<file path="src/rtl/branch_predictor_pkg.sv">
// -----------------------------------------------------------------------------
// branch_predictor_pkg
// Shared types and helpers for the branch target buffer.
//   btb_entry_t    : one BTB entry (valid, tag, target, direction counter).
//                    Fields are sized for the widest supported build; a given
//                    instance only uses the low WORD_W / TAG_W / CTR_W bits.
//                    The unused high bits are held at zero.
//   ctr_weak_nt()  : "weakly not-taken" counter value for a given width.
//   ctr_weak_t()   : "weakly taken" counter value for a given width.
//   sat_ctr_next() : saturating up/down step of a direction counter.
// -----------------------------------------------------------------------------
package branch_predictor_pkg;

    localparam int unsigned BP_MAX_W     = 64;
    localparam int unsigned BP_MAX_CTR_W = 8;

    typedef struct packed {
        logic                    valid;
        logic [BP_MAX_W-1:0]     tag;
        logic [BP_MAX_W-1:0]     target;
        logic [BP_MAX_CTR_W-1:0] ctr;
    } btb_entry_t;

    // Largest value with MSB clear: 01 for 2 bits, 0 for a 1-bit counter.
    function automatic logic [BP_MAX_CTR_W-1:0] ctr_weak_nt(input int unsigned width);
        logic [BP_MAX_CTR_W:0] v;
        v = (9'd1 << (width - 32'd1)) - 9'd1;
        return v[BP_MAX_CTR_W-1:0];
    endfunction

    // Smallest value with MSB set: 10 for 2 bits, 1 for a 1-bit counter.
    function automatic logic [BP_MAX_CTR_W-1:0] ctr_weak_t(input int unsigned width);
        logic [BP_MAX_CTR_W:0] v;
        v = 9'd1 << (width - 32'd1);
        return v[BP_MAX_CTR_W-1:0];
    endfunction

    // Move the counter one step toward the outcome without wrapping.
    function automatic logic [BP_MAX_CTR_W-1:0] sat_ctr_next(
        input logic [BP_MAX_CTR_W-1:0] ctr,
        input logic                    taken,
        input int unsigned             width
    );
        logic [BP_MAX_CTR_W:0]   max_full;
        logic [BP_MAX_CTR_W-1:0] max_v;
        logic [BP_MAX_CTR_W-1:0] res;
        max_full = (9'd1 << width) - 9'd1;
        max_v    = max_full[BP_MAX_CTR_W-1:0];
        if (taken) begin
            res = (ctr >= max_v) ? max_v : ctr + 8'd1;
        end else begin
            res = (ctr == 8'd0) ? 8'd0 : ctr - 8'd1;
        end
        return res;
    endfunction

endpackage

</file>
<file path="src/rtl/bp_sat_counter.sv">
// -----------------------------------------------------------------------------
// bp_sat_counter
// Purely combinational next-state of one saturating direction counter.
//   i_ctr      : current counter value
//   i_taken    : resolved outcome (1 = count up, 0 = count down)
//   o_ctr_next : saturated next value
// -----------------------------------------------------------------------------
module bp_sat_counter
    import branch_predictor_pkg::*;
#(
    parameter int unsigned CTR_W = 2
) (
    input  logic [CTR_W-1:0] i_ctr,
    input  logic             i_taken,
    output logic [CTR_W-1:0] o_ctr_next
);

    // Next counter value, computed at full helper width and narrowed back.
    always_comb begin
        o_ctr_next = CTR_W'(sat_ctr_next(BP_MAX_CTR_W'(i_ctr), i_taken, CTR_W));
    end

endmodule

</file>
<file path="src/rtl/branch_predictor.sv">
// -----------------------------------------------------------------------------
// branch_predictor
// Direct-mapped branch target buffer with per-entry saturating direction
// counters. Fetch gets a same-cycle predicted next PC; resolved branches from
// the back end train the table on the clock edge.
//
// Ports
//   CLK, RST          : clock, synchronous active-high reset
//   lookup_pc         : current fetch address
//   pred_hit          : valid entry with matching tag
//   pred_taken        : hit and counter MSB set
//   pred_target       : stored target when predicted taken, else lookup_pc+4
//   upd_valid/upd_pc/upd_taken/upd_target/upd_mispredict : resolved branch
//   flush_all         : invalidate every entry (dominates an update)
//   stat_lookups      : saturating count of cycles with pred_hit
//   stat_mispredicts  : saturating count of upd_valid & upd_mispredict
//
// Build option
//   BP_UPDATE_BYPASS_EN : when defined, a lookup to the same index as a
//   concurrent update sees the post-update entry in the same cycle.
// -----------------------------------------------------------------------------
module branch_predictor
    import branch_predictor_pkg::*;
#(
    parameter  int unsigned ENTRIES = 16,
    parameter  int unsigned WORD_W  = 32,
    parameter  int unsigned CTR_W   = 2,
    localparam int unsigned IDX_W   = $clog2(ENTRIES),
    localparam int unsigned TAG_W   = WORD_W - IDX_W - 2
) (
    input  logic              CLK,
    input  logic              RST,
    input  logic [WORD_W-1:0] lookup_pc,
    output logic              pred_hit,
    output logic              pred_taken,
    output logic [WORD_W-1:0] pred_target,
    input  logic              upd_valid,
    input  logic [WORD_W-1:0] upd_pc,
    input  logic              upd_taken,
    input  logic [WORD_W-1:0] upd_target,
    input  logic              upd_mispredict,
    input  logic              flush_all,
    output logic [31:0]       stat_lookups,
    output logic [31:0]       stat_mispredicts
);

    btb_entry_t          r_table [ENTRIES];
    logic [31:0]         r_stat_lookups;
    logic [31:0]         r_stat_mispredicts;

    logic [IDX_W-1:0]    w_lookup_idx;
    logic [IDX_W-1:0]    w_upd_idx;
    logic [BP_MAX_W-1:0] w_lookup_tag;
    logic [BP_MAX_W-1:0] w_upd_tag;

    btb_entry_t          w_upd_cur;
    btb_entry_t          w_upd_next;
    logic                w_upd_hit;
    logic                w_upd_we;
    logic [CTR_W-1:0]    w_ctr_next;
    btb_entry_t          w_look_entry;

    // Index from the word-address bits, tag from everything above; bits [1:0] ignored.
    always_comb begin
        w_lookup_idx = lookup_pc[IDX_W+1:2];
        w_upd_idx    = upd_pc[IDX_W+1:2];
        w_lookup_tag = BP_MAX_W'(lookup_pc[WORD_W-1:IDX_W+2]);
        w_upd_tag    = BP_MAX_W'(upd_pc[WORD_W-1:IDX_W+2]);
    end

    // Only the entry addressed by the update can change, so one counter suffices.
    bp_sat_counter #(
        .CTR_W (CTR_W)
    ) u_sat_counter (
        .i_ctr      (w_upd_cur.ctr[CTR_W-1:0]),
        .i_taken    (upd_taken),
        .o_ctr_next (w_ctr_next)
    );

    // Post-update image of the addressed entry and its write enable.
    always_comb begin
        w_upd_cur  = r_table[w_upd_idx];
        w_upd_hit  = w_upd_cur.valid && (w_upd_cur.tag == w_upd_tag);
        w_upd_next = w_upd_cur;
        w_upd_we   = 1'b0;
        if (upd_valid && !flush_all) begin
            if (w_upd_hit) begin
                w_upd_we       = 1'b1;
                w_upd_next.ctr = BP_MAX_CTR_W'(w_ctr_next);
                if (upd_taken) begin
                    w_upd_next.target = BP_MAX_W'(upd_target);
                end else begin
                    w_upd_next.target = w_upd_cur.target;
                end
            end else if (upd_taken) begin
                // Allocation replaces whatever occupied the slot.
                w_upd_we          = 1'b1;
                w_upd_next.valid  = 1'b1;
                w_upd_next.tag    = w_upd_tag;
                w_upd_next.target = BP_MAX_W'(upd_target);
                w_upd_next.ctr    = ctr_weak_t(CTR_W);
            end else begin
                w_upd_we = 1'b0;
            end
        end else begin
            w_upd_we = 1'b0;
        end
    end

    // Entry seen by the fetch-side lookup.
    always_comb begin
        w_look_entry = r_table[w_lookup_idx];
`ifdef BP_UPDATE_BYPASS_EN
        if (upd_valid && (w_upd_idx == w_lookup_idx)) begin
            if (flush_all) begin
                w_look_entry.valid = 1'b0;
            end else begin
                w_look_entry = w_upd_next;
            end
        end else begin
            w_look_entry = r_table[w_lookup_idx];
        end
`endif
    end

    // Zero-latency prediction; PC+4 wraps modulo 2^WORD_W.
    always_comb begin
        pred_hit    = w_look_entry.valid && (w_look_entry.tag == w_lookup_tag);
        pred_taken  = pred_hit && w_look_entry.ctr[CTR_W-1];
        if (pred_taken) begin
            pred_target = WORD_W'(w_look_entry.target);
        end else begin
            pred_target = lookup_pc + WORD_W'(32'd4);
        end
    end

    // Table write: reset first, then flush (drops any update), then the update.
    always_ff @(posedge CLK) begin
        if (RST) begin
            for (int i = 0; i < int'(ENTRIES); i++) begin
                r_table[i].valid  <= 1'b0;
                r_table[i].tag    <= '0;
                r_table[i].target <= '0;
                r_table[i].ctr    <= ctr_weak_nt(CTR_W);
            end
        end else if (flush_all) begin
            // Only valid bits are cleared; tag, target and counter survive.
            for (int i = 0; i < int'(ENTRIES); i++) begin
                r_table[i].valid <= 1'b0;
            end
        end else if (w_upd_we) begin
            r_table[w_upd_idx] <= w_upd_next;
        end else begin
            r_table[w_upd_idx] <= r_table[w_upd_idx];
        end
    end

    // Saturating statistics counters.
    always_ff @(posedge CLK) begin
        if (RST) begin
            r_stat_lookups     <= 32'd0;
            r_stat_mispredicts <= 32'd0;
        end else begin
            if (pred_hit && (r_stat_lookups != 32'hFFFF_FFFF)) begin
                r_stat_lookups <= r_stat_lookups + 32'd1;
            end else begin
                r_stat_lookups <= r_stat_lookups;
            end
            if (upd_valid && upd_mispredict && (r_stat_mispredicts != 32'hFFFF_FFFF)) begin
                r_stat_mispredicts <= r_stat_mispredicts + 32'd1;
            end else begin
                r_stat_mispredicts <= r_stat_mispredicts;
            end
        end
    end

    assign stat_lookups     = r_stat_lookups;
    assign stat_mispredicts = r_stat_mispredicts;

endmodule
</file>
<file path="config.mk">
export PLATFORM = ihp-sg13g2
export DESIGN_NAME = branch_predictor
export DESIGN_NICKNAME = d
export VERILOG_FILES = /design/src/rtl/branch_predictor_pkg.sv /design/src/rtl/bp_sat_counter.sv /design/src/rtl/branch_predictor.sv
export SDC_FILE = /design/constraint.sdc
export NUM_CORES = 2
export LEC_CHECK = 0
export BUFFER_PORTS_ARGS = -buffer_cell sg13g2_buf_4
export CAP_MARGIN = 20
export CORE_MARGIN = 20
export CORE_UTILIZATION = 40
export CTS_BUF_LIST = sg13g2_buf_16
export CTS_CLUSTER_DIAMETER = 40
export DETAILED_ROUTE_END_ITERATION = 6
export PLACE_DENSITY = 0.67
export SETUP_SLACK_MARGIN = 0.02
export SYNTH_ARGS = -nofsm -noshare
export SYNTH_HDL_FRONTEND = slang
export SYNTH_SLANG_ARGS = --single-unit
export TNS_END_PERCENT = 20
</file>
<file path="constraint.sdc">
create_clock -name CLK -period 2.7 [get_ports CLK]
set_clock_uncertainty 0.05 [all_clocks]
set_input_delay 0.54 -clock CLK [delete_from_list [all_inputs] [get_ports CLK]]
set_output_delay 0.54 -clock CLK [all_outputs]
set_load 0.01 [all_outputs]
</file>
==> results.sh <==
export IMPL_synth_cells_most_frequent="1648 x dfrbpq_1, 1647 x o21ai_1, 849 x nand3b_1"
export IMPL_drtIter0Drc=5813
export IMPL_postLayoutCoreUtil=0.525
export IMPL_io_buffer_count=197
export IMPL_dp_hpwl_mm=361
export IMPL_final_period_utilization=1.33
export IMPL_maxSlewHeadroom=0.751
export IMPL_hold_viol=0
export IMPL_power_leakage_nw=14400
export IMPL_row_count=172
export IMPL_critPathArrivalTime_ns=3.00
export IMPL_outcome="complete, but fails checks"
export IMPL_die_y_um=695
export IMPL_drv_slew=0
export IMPL_start_util=0.403
export IMPL_violations="fanout limit, setup timing"
export IMPL_antennaDiodeCount=0
export IMPL_worst_hold_path_type="flip-flop to flip-flop"
export IMPL_worstPathMaxFanout=8
export IMPL_drive_gt1_frac=0.138
export IMPL_drc=0
export IMPL_clk_path_buf_depth=4
export IMPL_grt_pass1_vias=81200
export IMPL_ys_flop_type="dfrbpq_1"
export IMPL_routed_wl_metal3_mm=206
export IMPL_cts_hold_buf=0
export IMPL_nNetsFinal=12400
export IMPL_fillCellCount=22400
export IMPL_taps=0
export IMPL_fmax_mhz=278
export IMPL_worst_pin_slew_ns=0.624
export IMPL_core_um2=426000
export IMPL_gp_congestion=0.520
export IMPL_ys_seq_area_frac=0.470
export IMPL_metal4_length_mm=28.6
export IMPL_clkSlewWorstSetupHoldPaths_ns=0.02
export IMPL_dr_pass1_iters=5
export IMPL_grt_use_total=0.119
export IMPL_vdd_ir_drop_worst_v=0.0143
export IMPL_synth_most_common_cell="dfrbpq_1"
export IMPL_wirelength_mm=462
export IMPL_ys_ff_latch=1648
export IMPL_htree_levels=6
export IMPL_syn_avg_cell_area_um2=19.5
export IMPL_syn2layout_area_growth_pct=30.1
export IMPL_grt_start_max_net_pins=17
export IMPL_dr_max_layer_used="Metal5"
export IMPL_setup_violations=90
export IMPL_syn_inst=8812
export IMPL_wirelength_metal2_mm=225
export IMPL_die_area_um2=483000
export IMPL_yosys_warnings=1
export IMPL_cts_tree="done"
export IMPL_antenna_left=0
export IMPL_cts_sinks=1648
export IMPL_required_ns=2.11
export IMPL_dpl_instance_area_um2=199000
export IMPL_setup_ws_ns=-0.892
export IMPL_period_minus_slack_ns=3.59
export IMPL_viasPerCell=6.51
export IMPL_crit_path_start_kind="input pin"
export IMPL_power_per_cell_area_nw_per_um2=337
export IMPL_cap_viol_max_count=0
export IMPL_place_ws_ns=-1.55
export IMPL_crit_type="input pin to output pin"
export IMPL_total_power_mw=75.2
export IMPL_fin_area_um2=223000
export IMPL_grt_ovfl_total=0
export IMPL_synth_top_area_cell="dfrbpq_1"
export IMPL_ys_types=39
export IMPL_clk_insertion_delay_late_ns=0.48
export IMPL_rsz0062_at_grt="true"
export IMPL_synth_area_leaders="dfrbpq_1 47%, mux4_1 15%, o21ai_1 8.7%"
export IMPL_synth_top_area_frac=0.470
export IMPL_cts_buffers=439
export IMPL_cp_end_kind="output pin"
export IMPL_drv_fanout=1
export IMPL_dr_total_vias=81700
export IMPL_ios=200
export IMPL_syn_cell_area_um2=172000
export IMPL_wl_per_cell_um=36.8
export IMPL_antenna_found_initial=3
export IMPL_cts_root_buffer="buf_16"
export IMPL_grt_first_pass_wirelength_mm=668
export IMPL_die_x_um=695
==> final timing paths <==
kind | startpoint | to | cells past startpoint | slack, ns
hold / removal | r_table[10][136] | r_table[10][136] | 2 | 0.25
hold reg to reg | r_table[10][136] | r_table[10][136] | 2 | 0.25
setup / recovery | lookup_pc[3] | pred_target[5] | 16 | -0.89
setup reg to reg | r_table[4][121] | stat_lookups[20] | 18 | -0.05
==> what timing repair did <==
item / in CTS / in global routing
pin swaps: 15 / 26
setup buffers: 2 / 1
gates resized for setup: 37 / 34
endpoints found under the setup margin: 122 / 140
gates cloned: 0 / 0
==> layout make-up <==
type                    instances  area (µm²)  share of cell area
tie cells                    1648       12000              0.0535
clock buffers                 490       22200              0.0995
clock inverters               237        2040             0.00913
multi-input cells            6002       79400               0.356
inverters                      28         163            0.000731
flip-flops and latches       1648       80700               0.361
repair buffers               2506       26800               0.120
==> layer usage <==
layer / global-route usage / vias to the layer above
Metal1: - / 39500
Metal2: 0.282 / 38800
Metal3: 0.194 / 3367
Metal4: 0.00733 / 89
Metal5: 0.00131 / -
==> sequential cells by signal (all words and copies together) (netlist names) <==
| register | flops |
|---|---|
| stat_lookups | 32 |
| r_table | 1584 |
| stat_mispredicts | 32 |
==> critical path, stage by stage <==
cell and delay, ns:
buf_4 0.12, buf_8 0.12, buf_8 0.09, nand2_2 0.10
nor3_1 0.28, a22oi_1 0.22, buf_4 0.13, a221oi_1 0.14
a21o_1 0.21, mux2_2 0.18, a21o_1 0.16, nand3_1 0.17
buf_8 0.17, buf_8 0.11, mux2_1 0.15, buf_4 0.10
==> where the power goes <==
| part | internal (mW) | switching [mW] |
|---|---|---|
| clock network | 26.9 | 11.1 |
| registers | 33.1 | 0.0318 |
| logic | 2.19 | 1.81 |
==> kinds of logic after synthesis <==
kind of cell	count (synthesis)	synth area share
AND/OR/NAND/NOR	3138	0.178
AO/OA/AOI/OAI	1843	0.0994
flip-flops	1648	0.470
buffers and inverters	1161	0.0682
multiplexers	898	0.174
XOR/XNOR	123	0.0104
other	1	0.0000423
==> layout by cell type (no fill, tap or decap), types with 45 or more instances in the layout <==
| cell | Yosys | layout |
|---|---|---|
| buf_16 | 3 | 527 |
| o21ai_1 | 1647 | 1647 |
| buf_4 | 135 | 425 |
| nor2_1 | 118 | 118 |
| nand2_1 | 832 | 830 |
| nand3b_1 | 849 | 849 |
| buf_1 | 488 | 1484 |
| inv_4 | 1 | 115 |
| nor2b_1 | 51 | 51 |
| nand3_1 | 103 | 103 |
| a22oi_1 | 80 | 80 |
| nor4_1 | 137 | 126 |
| nand2b_1 | 753 | 753 |
| buf_8 | 90 | 216 |
| inv_1 | 24 | 76 |
| nor3_1 | 46 | 45 |
| buf_2 | 417 | 344 |
| xnor2_1 | 78 | 78 |
| mux4_1 | 678 | 678 |
| mux2_1 | 220 | 219 |
| nand4_1 | 66 | 66 |
| tiehi | 1 | 1648 |
| a21oi_1 | 74 | 72 |
| xor2_1 | 45 | 45 |
| dfrbpq_1 | 1648 | 1645 |
| inv_2 | 3 | 74 |
| and2_1 | 67 | 65 |
==> metrics by stage <==
stage,hold slack [ns],std cells,setup TNS [ns]
final,0.253,12600,-37.07
after global routing,0.118,12600,-47.00
after CTS,0.0907,12600,-42.12
after detailed placement,0.246,11800,-308.33
after global placement,0.239,11800,-260.46
after floorplan,0.224,10500,-4.34
(Power assumes the default switching activity.)
